$ cat config.mk
export PLATFORM = ihp-sg13g2
export DESIGN_NAME = ram_fifo_ctrl_flat
export DESIGN_NICKNAME = d
export VERILOG_FILES = /design/src/rtl/ram_fifo_ctrl_if.sv /design/src/rtl/ram_fifo_ctrl.sv /design/src/flat_wrapper.sv
export SDC_FILE = /design/constraint.sdc
export NUM_CORES = 1
export LEC_CHECK = 0
export BUFFER_PORTS_ARGS = -buffer_cell sg13g2_buf_2
export CORE_ASPECT_RATIO = 0.7
export CORE_MARGIN = 35
export CORE_UTILIZATION = 41
export CTS_BUF_LIST = sg13g2_buf_4 sg13g2_buf_8
export CTS_CLUSTER_SIZE = 4
export DETAILED_ROUTE_END_ITERATION = 12
export PLACE_DENSITY_LB_ADDON = 0.15
export SYNTH_ARGS = -nofsm -noshare
export SYNTH_HDL_FRONTEND = slang
export SYNTH_SLANG_ARGS = --single-unit
$ cat constraint.sdc
create_clock -name clk -period 1.5 [get_ports clk]
set_clock_uncertainty 0.2 [all_clocks]
set_input_delay 0.15 -clock clk [delete_from_list [all_inputs] [get_ports clk]]
set_output_delay 0.15 -clock clk [all_outputs]
set_load 0.02 [all_outputs]
$ cat src/rtl/ram_fifo_ctrl_if.sv
// ram_fifo_ctrl_if: push/pop handshake plus RAM bus of the FIFO controller.
// master = datapath/RAM side, slave = controller; overflow/underflow under RAM_FIFO_ERR_EN.
interface ram_fifo_ctrl_if #(
  parameter int DATA_W = 32,
  parameter int ADDR_W = 5
);
  logic              push;
  logic [DATA_W-1:0] push_data;
  logic              push_ack;
  logic              pop;
  logic              pop_ack;
  logic [DATA_W-1:0] pop_data;
  logic              pop_valid;
  logic              full;
  logic              empty;
  logic [ADDR_W:0]   count;
  logic              ram_ena;
  logic              ram_wena;
  logic [ADDR_W-1:0] ram_addr;
  logic [DATA_W-1:0] ram_wdata;
  logic [DATA_W-1:0] ram_rdata;
`ifdef RAM_FIFO_ERR_EN
  logic              overflow;
  logic              underflow;
`endif

  modport master (
    output push, push_data, pop, ram_rdata,
    input  push_ack, pop_ack, pop_data,
    input  pop_valid, full, empty, count,
    input  ram_ena, ram_wena, ram_addr, ram_wdata
`ifdef RAM_FIFO_ERR_EN
    , input overflow, underflow
`endif
  );

  modport slave (
    input  push, push_data, pop, ram_rdata,
    output push_ack, pop_ack, pop_data,
    output pop_valid, full, empty, count,
    output ram_ena, ram_wena, ram_addr, ram_wdata
`ifdef RAM_FIFO_ERR_EN
    , output overflow, underflow
`endif
  );
endinterface

$ cat src/rtl/ram_fifo_ctrl.sv
// ram_fifo_ctrl: circular FIFO over a single-port RAM (pop beats push).
// Ports: clk, rst (async high), bus (ram_fifo_ctrl_if.slave). Option: RAM_FIFO_ERR_EN.
module ram_fifo_ctrl #(
  parameter int DATA_W = 32,
  parameter int ADDR_W = 5,
  parameter int DEPTH  = 32
) (
  input logic              clk,
  input logic              rst,
  ram_fifo_ctrl_if.slave   bus
);
  localparam logic [ADDR_W:0] CNT_MAX = (ADDR_W+1)'(DEPTH);

  logic [ADDR_W-1:0] wr_ptr_q, wr_ptr_d;
  logic [ADDR_W-1:0] rd_ptr_q, rd_ptr_d;
  logic [ADDR_W:0]   count_q, count_d;
  logic              pop_valid_q, pop_valid_d;
  logic [DATA_W-1:0] pop_data_q, pop_data_d;
  logic              full, empty;
  logic              push_ack, pop_ack;

  assign full  = (count_q == CNT_MAX);
  assign empty = (count_q == '0);

  // rst gating keeps both acks low while reset is held
  always_comb begin
    pop_ack  = bus.pop & ~empty & ~rst;
    push_ack = bus.push & ~full & ~pop_ack & ~rst;
  end

  always_comb begin
    bus.ram_ena  = 1'b0;
    bus.ram_wena = 1'b0;
    bus.ram_addr = wr_ptr_q;
    unique case (1'b1)
      pop_ack: begin
        bus.ram_ena  = 1'b1;
        bus.ram_addr = rd_ptr_q;
      end
      push_ack: begin
        bus.ram_ena  = 1'b1;
        bus.ram_wena = 1'b1;
      end
      default: ;
    endcase
  end

  always_comb begin
    wr_ptr_d    = wr_ptr_q;
    rd_ptr_d    = rd_ptr_q;
    count_d     = count_q;
    pop_valid_d = pop_ack;
    pop_data_d  = pop_data_q;
    if (push_ack) wr_ptr_d = wr_ptr_q + 1'b1;
    if (pop_ack) begin
      rd_ptr_d   = rd_ptr_q + 1'b1;
      pop_data_d = bus.ram_rdata;
    end
    // acks are mutually exclusive
    unique case (1'b1)
      pop_ack:  count_d = count_q - 1'b1;
      push_ack: count_d = count_q + 1'b1;
      default: ;
    endcase
  end

  always_ff @(posedge clk or posedge rst) begin
    if (rst) begin
      wr_ptr_q    <= '0;
      rd_ptr_q    <= '0;
      count_q     <= '0;
      pop_valid_q <= 1'b0;
      pop_data_q  <= '0;
    end else begin
      wr_ptr_q    <= wr_ptr_d;
      rd_ptr_q    <= rd_ptr_d;
      count_q     <= count_d;
      pop_valid_q <= pop_valid_d;
      pop_data_q  <= pop_data_d;
    end
  end

  assign bus.push_ack  = push_ack;
  assign bus.pop_ack   = pop_ack;
  assign bus.pop_data  = pop_data_q;
  assign bus.pop_valid = pop_valid_q;
  assign bus.full      = full;
  assign bus.empty     = empty;
  assign bus.count     = count_q;
  assign bus.ram_wdata = bus.push_data;

`ifdef RAM_FIFO_ERR_EN
  logic overflow_q, overflow_d;
  logic underflow_q, underflow_d;

  // sticky until reset
  always_comb begin
    overflow_d  = overflow_q | (bus.push & full);
    underflow_d = underflow_q | (bus.pop & empty);
  end

  always_ff @(posedge clk or posedge rst) begin
    if (rst) begin
      overflow_q  <= 1'b0;
      underflow_q <= 1'b0;
    end else begin
      overflow_q  <= overflow_d;
      underflow_q <= underflow_d;
    end
  end

  assign bus.overflow  = overflow_q;
  assign bus.underflow = underflow_q;
`endif
endmodule

$ cat src/flat_wrapper.sv
// flat-port wrapper written by rule: the top's interface ports become plain ports
module ram_fifo_ctrl_flat 
#(
  parameter int DATA_W = 32,
  parameter int ADDR_W = 5,
  parameter int DEPTH  = 32
)
  (clk, rst, bus_push, bus_push_data, bus_pop, bus_ram_rdata, bus_push_ack, bus_pop_ack, bus_pop_data, bus_pop_valid, bus_full, bus_empty, bus_count, bus_ram_ena, bus_ram_wena, bus_ram_addr, bus_ram_wdata);
  ram_fifo_ctrl_if #(.DATA_W(DATA_W), .ADDR_W(ADDR_W)) bus_i ();
  input logic clk;
  input logic rst;
  input wire logic [$bits(bus_i.push)-1:0] bus_push;
  input wire logic [$bits(bus_i.push_data)-1:0] bus_push_data;
  input wire logic [$bits(bus_i.pop)-1:0] bus_pop;
  input wire logic [$bits(bus_i.ram_rdata)-1:0] bus_ram_rdata;
  output wire logic [$bits(bus_i.push_ack)-1:0] bus_push_ack;
  output wire logic [$bits(bus_i.pop_ack)-1:0] bus_pop_ack;
  output wire logic [$bits(bus_i.pop_data)-1:0] bus_pop_data;
  output wire logic [$bits(bus_i.pop_valid)-1:0] bus_pop_valid;
  output wire logic [$bits(bus_i.full)-1:0] bus_full;
  output wire logic [$bits(bus_i.empty)-1:0] bus_empty;
  output wire logic [$bits(bus_i.count)-1:0] bus_count;
  output wire logic [$bits(bus_i.ram_ena)-1:0] bus_ram_ena;
  output wire logic [$bits(bus_i.ram_wena)-1:0] bus_ram_wena;
  output wire logic [$bits(bus_i.ram_addr)-1:0] bus_ram_addr;
  output wire logic [$bits(bus_i.ram_wdata)-1:0] bus_ram_wdata;
  assign bus_i.push = bus_push;
  assign bus_i.push_data = bus_push_data;
  assign bus_i.pop = bus_pop;
  assign bus_i.ram_rdata = bus_ram_rdata;
  assign bus_push_ack = bus_i.push_ack;
  assign bus_pop_ack = bus_i.pop_ack;
  assign bus_pop_data = bus_i.pop_data;
  assign bus_pop_valid = bus_i.pop_valid;
  assign bus_full = bus_i.full;
  assign bus_empty = bus_i.empty;
  assign bus_count = bus_i.count;
  assign bus_ram_ena = bus_i.ram_ena;
  assign bus_ram_wena = bus_i.ram_wena;
  assign bus_ram_addr = bus_i.ram_addr;
  assign bus_ram_wdata = bus_i.ram_wdata;
  ram_fifo_ctrl #(.DATA_W(DATA_W), .ADDR_W(ADDR_W), .DEPTH(DEPTH)) u_core (.clk(clk), .rst(rst), .bus(bus_i));
endmodule
Word level (Yosys, flattened, before mapping)
Index checks and enable logic that the tools add are counted.

Register bits after elaboration: 49. Latch bits: 0. Memory bits (writable): 0. Memory bits (read-only): 0. Input port bits: 68. Output and inout port bits: 82. Logic and storage cells: 26. Memories: 0.

Add/sub/neg operators: 4. $mul: 0. Div/mod/pow operators: 0. $lt $le $gt $ge: 0. Eq/ne operators: 1. Shift-type cells: 0. Multiplexer cells: 4. Bitwise logic cells: 9. Reductions and logical operators: 3.

Operators with widths (count): 6-bit case mux with 2 select lines (1); 5-bit by 1-bit adder with 5-bit output, second input constant (2); 6-bit by 1-bit adder with 6-bit output, second input constant (1); 6-bit == test, second input constant (1); 6-bit zero test (1); 6-bit by 1-bit subtractor with 6-bit output, second input constant (1); 1-bit bitwise AND (5); 5-bit two-way mux (1); 1-bit NOT (4); 1-bit two-way mux (2); 2-bit nonzero test (1); 2-bit OR reduction (1).

Longest topological paths before layout
Gate-level depths: netlist of the first run.

Word-level depth: 9. Gate-level depth with buffers: 5. Depth with buffers taken out: 5.

Least setup slack after synthesis of the first run
No wires, ideal clock.

Path type: in2reg. Start point: in rst. End point: reg u_core.count_q[0], in the netlist u_core.bus.count[0]. Setup time: 0.127 ns. Arrival: 1.469 ns. Data required time: 1.173 ns. Setup slack: -0.296 ns. Stages on the path: 4. Buffers on the path: 0. Path through: inv_1 -> o21ai_1 -> a21oi_1 -> xor2_1.

Word-level cells in the longest chain between the ends: 6. Elaborated cells on any way between the ends: 7. Those cells by class: mux: 1; bitwise: 5; reduce/logical: 1.

Ends and longest elaborated chain: start: declaration (line flat_wrapper.sv:11) `input logic rst;`; 1-bit NOT (*) (line ram_fifo_ctrl.sv:27, ram_fifo_ctrl.sv:28); 1-bit bitwise AND (line ram_fifo_ctrl.sv:27) `pop_ack = bus.pop & ~empty & ~rst;`; 1-bit NOT (line ram_fifo_ctrl.sv:28) `push_ack = bus.push & ~full & ~pop_ack & ~rst;`; 1-bit bitwise AND (2 in a row) (line ram_fifo_ctrl.sv:28); 6-bit case mux with 2 select lines or 2-bit nonzero test (tied branches); end signal: assignment (line ram_fifo_ctrl.sv:77) `count_q <= count_d;`; end: declaration (line ram_fifo_ctrl.sv:16) `logic [ADDR_W:0] count_q, count_d;`.

Mark *: on every way between the ends. The rest lies on a longest branch, timed or not. A chain may end at the register's enable or synchronous reset.

Final worst setup path of the first run
Start point: reg u_core.count_q[1], in the netlist u_core.bus.count[1]. End point: out bus_ram_addr[2].

Word-level cells in the longest chain between the ends: 5.

Ends and longest elaborated chain: 6-bit zero test (line ram_fifo_ctrl.sv:23) `assign empty = (count_q == '0);`; 1-bit NOT (line ram_fifo_ctrl.sv:27); 1-bit bitwise AND (2 in a row) (line ram_fifo_ctrl.sv:27); 5-bit two-way mux (line ram_fifo_ctrl.sv:35) `unique case (1'b1)`; end: declaration (line flat_wrapper.sv:25) `output wire logic [$bits(bus_i.ram_addr)-1:0] bus_ram_addr;`.

Every way passes these cells.

==> metrics.md, run 1 <==
| Metric | Value |
|---|---|
| Status | complete, no violations |
| Endpoint arrival time on the critical path | 1.14 ns |
| Maxcap violations | 0 |
| Cells along the critical path | nor3_2 -> a21oi_2 -> buf_8 -> buf_8 -> mux2_1 -> buf_8 |
| FF+latch count, synth | 49 |
| Core area | 9410 µm² |
| Setup slack at placement | 0.110 ns |
| Setup ws final | 0.00716 ns |
| Routed Antenna Nets | 0 |
| Slew @ Worst Pin | 0.234 ns |
| Comb power frac | 0.287 |
| Syn Area/Cell | 21.5 µm² |
| Top achievable clock speed | 670 MHz |
| Die W | 189 µm |
| FF+latch area | 2410 µm² |
| Most common library cells after synthesis | 49 x dfrbpq_1, 39 x mux2_1, 33 x buf_1 |
| DR WL/cell | 31.8 µm |
| Die H | 153 µm |
| Total grt overflow | 0 |
| Number of global-route vias before repair | 1910 |
| Clk slew on worst S/H paths | 0.05 ns |
| Post-synth top area cell | dfrbpq_1 |
| Final HPWL DP | 7700 µm |
| Detailed-route wire length | 10200 µm |
| Post-Syn Area | 4060 µm² |
| Main area contributors after synthesis | dfrbpq_1 59%, mux2_1 17%, buf_1 5.9%, xnor2_1 4.6%, inv_1 1.2% |
| Min-delay worst type | in -> reg |
| Synth warn | 1 |
| Final critical-path required period | 1.49 ns |
| Reg2Reg Depth | 6 |
| Hold Vio Cnt, Final | 0 |
| Final #Nets | 383 |
| Setup crit end kind | output pin |
| I/O pin total | 150 |
| Fillers | 466 |
| CP Capture Point | bus_ram_addr[2] |
| Critical path class | reg -> out |
| CTS tree | built |
| Crit-path max cell delay | 0.20 ns |
| Die ar. | 29000 µm² |
| Final setup vio count | 0 |
| Switching Fraction | 0.247 |
| Logic depth of the worst path, buffers included | 6 |
| CTS root buffer | buf_4 |
| Crit-path max FO | 4 |
| Area occupied by multi-input gates | 1350 µm² |
| Final max-slew violation count | 0 |
| Detailed Route Iter0 Violations | 48 |
| Worst path buffer plus inverter count | 3 |
| Most numerous cell in the Yosys netlist | dfrbpq_1 |
| Routability cong. | 0.557 |
| Peak supply drop | 4.11 mV |
| Largest delay share family, worst path | buffers and inverters |
| Critical Path Slowest Stage Cell | dfrbpq_2 |
| Vias per cell | 5.39 |
| Net Count, Synth | 257 |
| Layout area overhead | 41.9% |
| Share of cells above drive strength 1 | 0.363 |
| Part of the power in registers | 0.583 |
| Fin crit share | 0.995 |
| Sw Pwr | 1.02 mW |
| Setup TNS | 0 ns |
| Tap Count | 0 |
| Seq/Total Area, Yosys | 0.591 |
| Clock Sink Count | 49 |
| Buffers on Ports | 85 |
| All-Layer GR Usage | 0.0457 |
| Top FF cell, synth | dfrbpq_1 |
| FF-to-FF End | u_core.bus.count[1] |
| Clock latency on the worst-skew pair | 0.24 ns |
| Largest net degree at the start of global routing | 9 |
| Number of diodes | 0 |
| RR Startpoint | u_core.bus.count[1] |
| Starting Density | 0.431 |
| Max-fanout violation count | 0 |
| Critical path startpoint | u_core.bus.count[1] |
| Longest Clk Path Bufs | 2 |
| RSZ-0062 raised after global routing | yes |
| Global-route wire length before repair | 14400 µm |
| Cell mode on critical path | buf_8 |
| Post-synth cell types | 25 |
| Top-area cell type share of the netlist area | 0.591 |
| Leak Pwr | 279 nW |
| Total CTS buffers | 9 |
| Pwr Total | 4.10 mW |
| Cell Int Power | 3.09 mW |
| Startpoint types | flip-flop |
| Num rows | 21 |
| DRT Pass-1 Iters | 3 |
| Critical Path RT | 1.15 ns |
| R2R setup slack | 0.05 ns |
| PD cells | 712 nW/µm² |
| Initial antenna violation count | 0 |
| Clk pwr share | 0.130 |
| H-tree depth | 3 |
| Hold Slack | 0.0493 ns |
| Cells after synthesis | 189 |
| Residual DRC | 0 |
| Vias post-DR | 1725 |
| Slew margin rel. | 0.907 |
## how the worst min path moves through the flow
stage	endpoint	cells after the start	startpoint	slack, ns
2_1_floorplan	u_core.bus.count[1]	2	rst	0.06
3_3_place_gp	u_core.rd_ptr_q[4]	1	u_core.rd_ptr_q[4]	0.07
3_5_place_dp	u_core.rd_ptr_q[4]	1	u_core.rd_ptr_q[4]	0.07
4_1_cts	u_core.bus.count[3]	4	bus_push	0.03
5_1_grt	u_core.bus.count[0]	4	bus_push	0.06
6_report	u_core.bus.count[0]	4	bus_push	0.05
## tightest hold or removal path, cell delays in order
cell     delay [ns]
buf_2          0.08
o21ai_1        0.09
a21oi_2        0.07
xor2_1         0.06
## power by group through the flow
stage / registers (mW) / logic (mW) / clock network (mW)
2_1_floorplan: 2.52 / 0.478 / 0
3_3_place_gp: 2.40 / 0.988 / 0
3_5_place_dp: 2.41 / 0.989 / 0
4_1_cts: 2.40 / 1.10 / 0.548
5_1_grt: 2.42 / 1.28 / 0.591
6_report: 2.39 / 1.18 / 0.534
## logic make-up after synthesis
group | synth area share
AO/OA/AOI/OAI | 0.0326
flip-flops | 0.591
AND/OR/NAND/NOR | 0.0679
XOR/XNOR | 0.0536
buffers and inverters | 0.0800
multiplexers | 0.174
## metrics by stage
step	util	cell area, µm²	std cells
final	0.612	5760	320
after detailed placement	0.502	4720	256
after global routing	0.612	5760	320
after CTS	0.592	5580	314
after floorplan	-	4060	189
after global placement	0.502	4720	256
## layout by cell type (no fill, tap or decap), types with 2 or more instances in the layout
cell           instances
nand2_1                6
nand2b_1               3
or2_1                  2
dfrbpq_2               3
dlygate4sd3_1         35
xnor2_1               13
nand4_1                2
a21oi_2                3
buf_2                 81
o21ai_1                5
buf_1                 23
buf_4                 11
mux2_1                39
inv_1                 15
xor2_1                 2
and2_1                 2
nor3_2                 3
dfrbpq_1              46
nand3_1                3
buf_8                 10
a221oi_1               2
## sequential cells by signal, summed over array words and instances, names as in the netlist
register / flops
u_core.bus.pop_valid: 1
u_core.bus.pop_data: 32
u_core.rd_ptr_q: 5
u_core.wr_ptr_q: 5
u_core.bus.count: 6
## cell type report
type	count	share of cell area
clock buffer	9	0.0227
clock inverter	7	0.00662
inverter	9	0.00882
multi-input combinational	94	0.234
sequential	49	0.418
timing repair buffer	152	0.310
## repair_timing
item	in CTS	in global routing
hold buffers	35	0
resized for setup	10	15
pin swaps	5	6
endpoints found under the setup margin	8	10
hold endpoints to repair	33	0
setup buffers	7	6
## layer usage
metal	vias to the layer above	GRT usage	wire [µm]
Metal5	-	0	3
Metal4	2	0.00550	281
Metal3	34	0.0715	4250
Metal2	786	0.110	5650
Metal1	903	-	-
Note: power is estimated with default switching activity, not from simulation.
==> run 2: changes to the inputs <==
==> constraint.sdc (replaced) <==
create_clock -name clk -period 1.5 [get_ports clk]
set_clock_uncertainty 0.2 [all_clocks]
set_input_delay 0.15 -clock clk [delete_from_list [all_inputs] [get_ports clk]]
set_output_delay 0.15 -clock clk [all_outputs]
set_load 0.01 [all_outputs]
==> metrics.md, run 2 (synthesis results as in run 1) <==
| Metric | Value |
|---|---|
| Status | complete, no violations |
| Clock Sink Count | 49 (unchanged) |
| Detailed-route wire length | 9940 µm (-2.4%) |
| Commonest cells after routing, fill and taps aside | 87 x buf_2, 44 x dfrbpq_1, 39 x mux2_1 |
| Total grt overflow | 0 (unchanged) |
| Hold Path Origin | bus_push |
| I/O pin total | 150 (unchanged) |
| Worst path buffer plus inverter count | 2 (-1) |
| Vias per cell | 5.30 (-1.6%) |
| Number of global-route vias before repair | 1859 (-2.7%) |
| Global-route wire length before repair | 13900 µm (-3.7%) |
| Leak Pwr | 285 nW (+1.9%) |
| Final core utilization | 0.594 (-0.0181) |
| Buffers on Ports | 85 (unchanged) |
| Setup crit end kind | output pin |
| DR WL/cell | 31.4 µm (-1.2%) |
| Core area | 9410 µm² (unchanged) |
| Wl on Metal2 | 5250 µm (-7.0%) |
| Critical path startpoint | u_core.bus.count[0] |
| WL Metal4 | 302 µm (+7.5%) |
| DP Area | 4710 µm² (-0.19%) |
| PD cells | 693 nW/µm² (-2.8%) |
| Detailed Route Iter0 Violations | 50 (+4.2%) |
| Largest net degree at the start of global routing | 9 (unchanged) |
| Final critical-path required period | 1.44 ns (-0.0482 ns) |
| Fillers | 477 (+2.4%) |
| FF+latch area | 2410 µm² (+0.15%) |
| WL Metal3 | 4380 µm (+3.1%) |
| Min-delay worst type | in -> reg |
| Non-Filler Cell Area, Final | 5590 µm² (-3.0%) |
| Share of cells above drive strength 1 | 0.380 (+0.0172) |
| Number of diodes | 0 (unchanged) |
| Die ar. | 29000 µm² (unchanged) |
| Largest delay share family, worst path | buffers and inverters |
| Final HPWL DP | 7650 µm (-0.62%) |
| Routed Antenna Nets | 0 (unchanged) |
| Routability cong. | 0.557 (-0.13%) |
| Slew @ Worst Pin | 0.230 ns (-0.00402 ns) |
| Tap Count | 0 (unchanged) |
| Critical Path Slowest Stage Cell | dfrbpq_1 |
| Startpoint types | flip-flop |
| Initial antenna violation count | 0 (unchanged) |
| RSZ-0062 raised after global routing | yes |
| DRT Pass-1 Iters | 4 (+1) |
| Layout area overhead | 37.7% |
| Die H | 153 µm (unchanged) |
| Cells along the critical path | nor3_2 -> a21oi_2 -> buf_4 -> mux2_1 -> buf_2 |
| Critical Path RT | 1.15 ns (about the same) |
| Hold Vio Cnt, Final | 0 (unchanged) |
| All-Layer GR Usage | 0.0444 (-0.00135) |
| Max reg flops | 32 (unchanged) |
| Pwr Total | 3.87 mW (-5.6%) |
| Die W | 189 µm (unchanged) |
| Critical path class | reg -> out |
| Hold Slack | 0.0353 ns (-0.0140 ns) |
| Longest Clk Path Bufs | 2 (unchanged) |
| CTS root buffer | buf_4 |
| Commonest non-fill, non-tap cell in the layout | buf_2 |
| Endpoint arrival time on the critical path | 1.09 ns (-0.05 ns) |
| Top achievable clock speed | 692 MHz (+3.3%) |
| Clock latency on the worst-skew pair | 0.23 ns (about the same) |
| Num rows | 21 (unchanged) |
| Residual DRC | 0 (unchanged) |
| RR Startpoint | u_core.bus.count[0] |
| Vias post-DR | 1676 (-2.8%) |
| Area occupied by multi-input gates | 1360 µm² (+0.67%) |
| Peak supply drop | 8.24 mV (+100%) |
| Total CTS buffers | 9 (unchanged) |
| Final setup vio count | 0 (unchanged) |
| Maxcap violations | 0 (unchanged) |
| Slew margin rel. | 0.908 (+0.00160) |
| Crit-path max FO | 6 (+2) |
| Fin crit share | 0.963 (-0.0321) |
| Clk slew on worst S/H paths | 0.05 ns (about the same) |
| Setup TNS | 0 ns (unchanged) |
| CTS tree | built |
| H-tree depth | 3 (unchanged) |
| Crit-path max cell delay | 0.19 ns (about the same) |
| Final #Nets | 379 (-1.0%) |
| Final max-slew violation count | 0 (unchanged) |
| Max-fanout violation count | 0 (unchanged) |
| Starting Density | 0.431 (unchanged) |
## run 2: cell types whose count changed in the layout (fill, tap and decap cells not counted), moves of 2 or more
cell and change:
buf_1 -3, buf_2 +6, buf_4 +4, buf_8 -9, dfrbpq_1 -2, dfrbpq_2 +2
## run 2: final cells by class
cell class / instances / area share
flip-flops and latches: 49 / 0.431
repair buffers: 148 / 0.286
multi-input cells: 94 / 0.243
clock buffers: 9 / 0.0234
inverters: 9 / 0.00909
clock inverters: 7 / 0.00682
## run 2: worst paths after layout
check / end / slack, ns / cells past startpoint
worst min register to register: u_core.wr_ptr_q[4] / 0.09 / 1
worst max-delay path: bus_ram_addr[2] / 0.06 / 5
worst min-delay path: u_core.bus.count[4] / 0.04 / 4
max in group asynchronous: u_core.wr_ptr_q[4] / 0.25 / 5
worst max register to register: u_core.bus.count[1] / 0.08 / 6
min in group asynchronous: u_core.bus.count[1] / 0.41 / 3
## run 2: what timing repair did
item / CTS / global route
endpoints found under the hold margin: 37 / 0
gates resized for setup: 8 / 7
pin swaps: 5 / 4
setup endpoints to repair: 9 / 11
hold buffers: 34 / 0
setup buffers: 6 / 7
## run 2: metal layers
layer | global-route usage | share of wire | up-vias
Metal1 | - | - | 898
Metal3 | 0.0727 | 0.44 | 39
Metal4 | 0.00550 | 0.030 | 2
Metal5 | 0 | 0.00030 | -
Metal2 | 0.103 | 0.53 | 737
## run 2: where the power goes
group	internal [mW]	switching, mW
sequential	2.23	0.173
clock	0.235	0.278
combinational	0.532	0.419
## run 2: through the flow
step,setup slack [ns],instances
after floorplan,0.130,189
after global placement,0.158,253
after detailed placement,0.105,253
after CTS,0.0198,309
after global routing,-0.0384,316
final,0.0554,316
## run 2: tightest hold or removal path: stages
cell      delay (ns)
buf_2           0.08
nand2b_2        0.05
a221oi_1        0.09
xnor2_1         0.06
==> run 3: changes to the inputs <==
==> constraint.sdc (replaced) <==
create_clock -name clk -period 1.5 [get_ports clk]
set_clock_uncertainty 0.2 [all_clocks]
set_input_delay 0.15 -clock clk [delete_from_list [all_inputs] [get_ports clk]]
set_output_delay 0.15 -clock clk [all_outputs]
set_load 0.1 [all_outputs]
==> metrics.md, run 3 (synthesis results as in run 1) <==
| Metric | Value |
|---|---|
| Status | finished with violations |
| Violated checks | setup timing |
| I/O pin total | 150 (unchanged) |
| Number of diodes | 0 (unchanged) |
| Hold Path Origin | bus_push |
| Clock Sink Count | 49 (unchanged) |
| Setup TNS | -0.135 ns (-0.135 ns) |
| Peak supply drop | 7.42 mV (-9.9%) |
| Final setup vio count | 7 (+7) |
| Hold Slack | 0.0183 ns (-0.0170 ns) |
| RR Startpoint | u_core.bus.count[2] |
| Critical Path Slowest Stage Cell | dfrbpq_2 |
| Leak Pwr | 277 nW (-2.9%) |
| DRT Pass-1 Iters | 4 (unchanged) |
| Crit-path max FO | 4 (-2) |
| RSZ-0062 raised after global routing | yes |
| Die W | 189 µm (unchanged) |
| WL Metal3 | 4760 µm (+8.7%) |
| Critical path class | reg -> out |
| Setup crit end kind | output pin |
| Pwr Total | 5.17 mW (+34%) |
| Max reg flops | 32 (unchanged) |
| Wl on Metal2 | 5460 µm (+3.9%) |
| Largest net degree at the start of global routing | 9 (unchanged) |
| Die ar. | 29000 µm² (unchanged) |
| Worst path buffer plus inverter count | 2 (unchanged) |
| Buffers on Ports | 85 (unchanged) |
| Routability cong. | 0.589 (+5.9%) |
| Detailed Route Iter0 Violations | 145 (+190%) |
| FF-to-FF End | u_core.bus.count[1] |
| Endpoint arrival time on the critical path | 1.21 ns (+0.12 ns) |
| Slew @ Worst Pin | 0.238 ns (+0.00748 ns) |
| Global-route wire length before repair | 15200 µm (+9.1%) |
| Initial antenna violation count | 0 (unchanged) |
| Final max-slew violation count | 0 (unchanged) |
| Crit-path max cell delay | 0.20 ns (about the same) |
| Total CTS buffers | 9 (unchanged) |
| Routed Antenna Nets | 0 (unchanged) |
| Clk slew on worst S/H paths | 0.05 ns (about the same) |
| Commonest non-fill, non-tap cell in the layout | buf_2 |
| Starting Density | 0.431 (unchanged) |
| Fin crit share | 1.04 (+0.0790) |
| Residual DRC | 0 (unchanged) |
| Number of global-route vias before repair | 2010 (+8.1%) |
| PD cells | 875 nW/µm² (+26%) |
| Total placed cells including tap cells | 257 (+1.6%) |
| Min-delay worst type | in -> reg |
| FF+latch area | 2410 µm² (about the same) |
| CTS tree | built |
| DR WL/cell | 33.1 µm (+5.1%) |
| Vias post-DR | 1798 (+7.3%) |
| Hold Vio Cnt, Final | 0 (unchanged) |
| Tap Count | 0 (unchanged) |
| Max-fanout violation count | 0 (unchanged) |
| Total grt overflow | 0 (unchanged) |
| Slew margin rel. | 0.905 (-0.00298) |
| Hold endpoint | u_core.bus.count[3] |
| Top achievable clock speed | 640 MHz (-7.6%) |
| All-Layer GR Usage | 0.0474 (+0.00297) |
| Final HPWL DP | 7820 µm (+2.2%) |
| Final critical-path required period | 1.56 ns (+0.118 ns) |
| Maxcap violations | 0 (unchanged) |
| Longest Clk Path Bufs | 2 (unchanged) |
| CTS root buffer | buf_4 |
| WL Metal4 | 394 µm (+30%) |
| Clock latency on the worst-skew pair | 0.23 ns (about the same) |
| Critical Path RT | 1.15 ns (about the same) |
| H-tree depth | 3 (unchanged) |
| Final #Nets | 384 (+1.3%) |
| Startpoint types | flip-flop |
| Core area | 9410 µm² (unchanged) |
| Setup ws final | -0.0631 ns (-0.118 ns) |
| Hold depth | 4 (unchanged) |
| Fillers | 445 (-6.7%) |
| Largest delay share family, worst path | compound AO/OA/AOI/OAI gates |
| Vias per cell | 5.60 (+5.6%) |
| Commonest cells after routing, fill and taps aside | 79 x buf_2, 43 x dfrbpq_1, 35 x mux2_1 |
| Cells along the critical path | nor3_2 -> buf_1 -> nand2_2 -> o21ai_1 -> a21oi_2 -> buf_8 |
| Area occupied by multi-input gates | 1370 µm² (+0.53%) |
| Num rows | 21 (unchanged) |
| Die H | 153 µm (unchanged) |
| Detailed-route wire length | 10600 µm (+6.8%) |
| Reg2Reg Depth | 7 (+1) |
| Share of cells above drive strength 1 | 0.383 (+0.00343) |
| Non-Filler Instances | 321 (+1.6%) |
| Layout area overhead | 45.7% |
| R2R setup slack | 0.03 ns (-0.05 ns) |
==> run 3: cell types whose count changed in the layout (fill, tap and decap cells not counted), sizes merged <==
cell and change:
buf +5
==> run 3: worst register-to-register path, stage delays in order (launching register included) <==
cell and delay, ns:
dfrbpq_2 0.20, nor3_2 0.17, buf_1 0.13, nand2_2 0.07, nand3b_1 0.06, a21oi_1 0.06
dlygate4sd3_1 0.39, xnor2_1 0.09
==> run 3: repair_timing <==
item                                   CTS  global route
pin swaps                                4             5
gates cloned                             0             0
setup buffers                           10             4
hold buffers                            34             0
endpoints found under the hold margin   33             0
setup endpoints to repair               10            12
resized for setup                       13             8
==> run 3: area by class of cell <==
cell class,instances,area share
sequential,49,0.408
multi-input combinational,94,0.231
clock buffer,9,0.0221
inverter,9,0.00859
timing repair buffer,153,0.324
clock inverter,7,0.00644
==> run 3: how the worst max path moves through the flow <==
stage	from	to	slack, ns	depth (start not counted)
3_3_place_gp	u_core.bus.count[1]	bus_ram_ena	0.10	6
6_report	u_core.bus.count[2]	bus_ram_ena	-0.06	6
3_5_place_dp	rst	u_core.bus.pop_data[17]	0.08	6
5_1_grt	u_core.bus.count[0]	bus_ram_ena	-0.14	6
2_1_floorplan	u_core.bus.count[0]	u_core.wr_ptr_q[4]	-0.60	5
4_1_cts	u_core.bus.count[0]	bus_ram_ena	-0.07	6
==> run 3: report_power, final <==
| part | total, mW | internal, mW | switching, mW |
|---|---|---|---|
| Clock | 0.537 | 0.235 | 0.302 |
| Combinational | 2.22 | 0.770 | 1.45 |
| Sequential | 2.42 | 2.24 | 0.184 |
| Total | 5.17 | 3.24 | 1.93 |
==> run 3: through the flow <==
step	instance area, µm²	utilization	setup slack, ns
2_1_floorplan	4120	-	-0.600
3_3_place_gp	4950	0.526	0.100
3_5_place_dp	4950	0.526	0.0798
4_1_cts	5840	0.620	-0.0652
5_1_grt	5910	0.628	-0.143
6_report	5910	0.628	-0.0631
==> run 3: metal layers <==
metal | up-vias | part of all wire | GRT usage
Metal4 | 0 | 0.037 | 0.00595
Metal1 | 909 | - | -
Metal5 | - | 0 | 0
Metal2 | 827 | 0.51 | 0.110
Metal3 | 62 | 0.45 | 0.0773
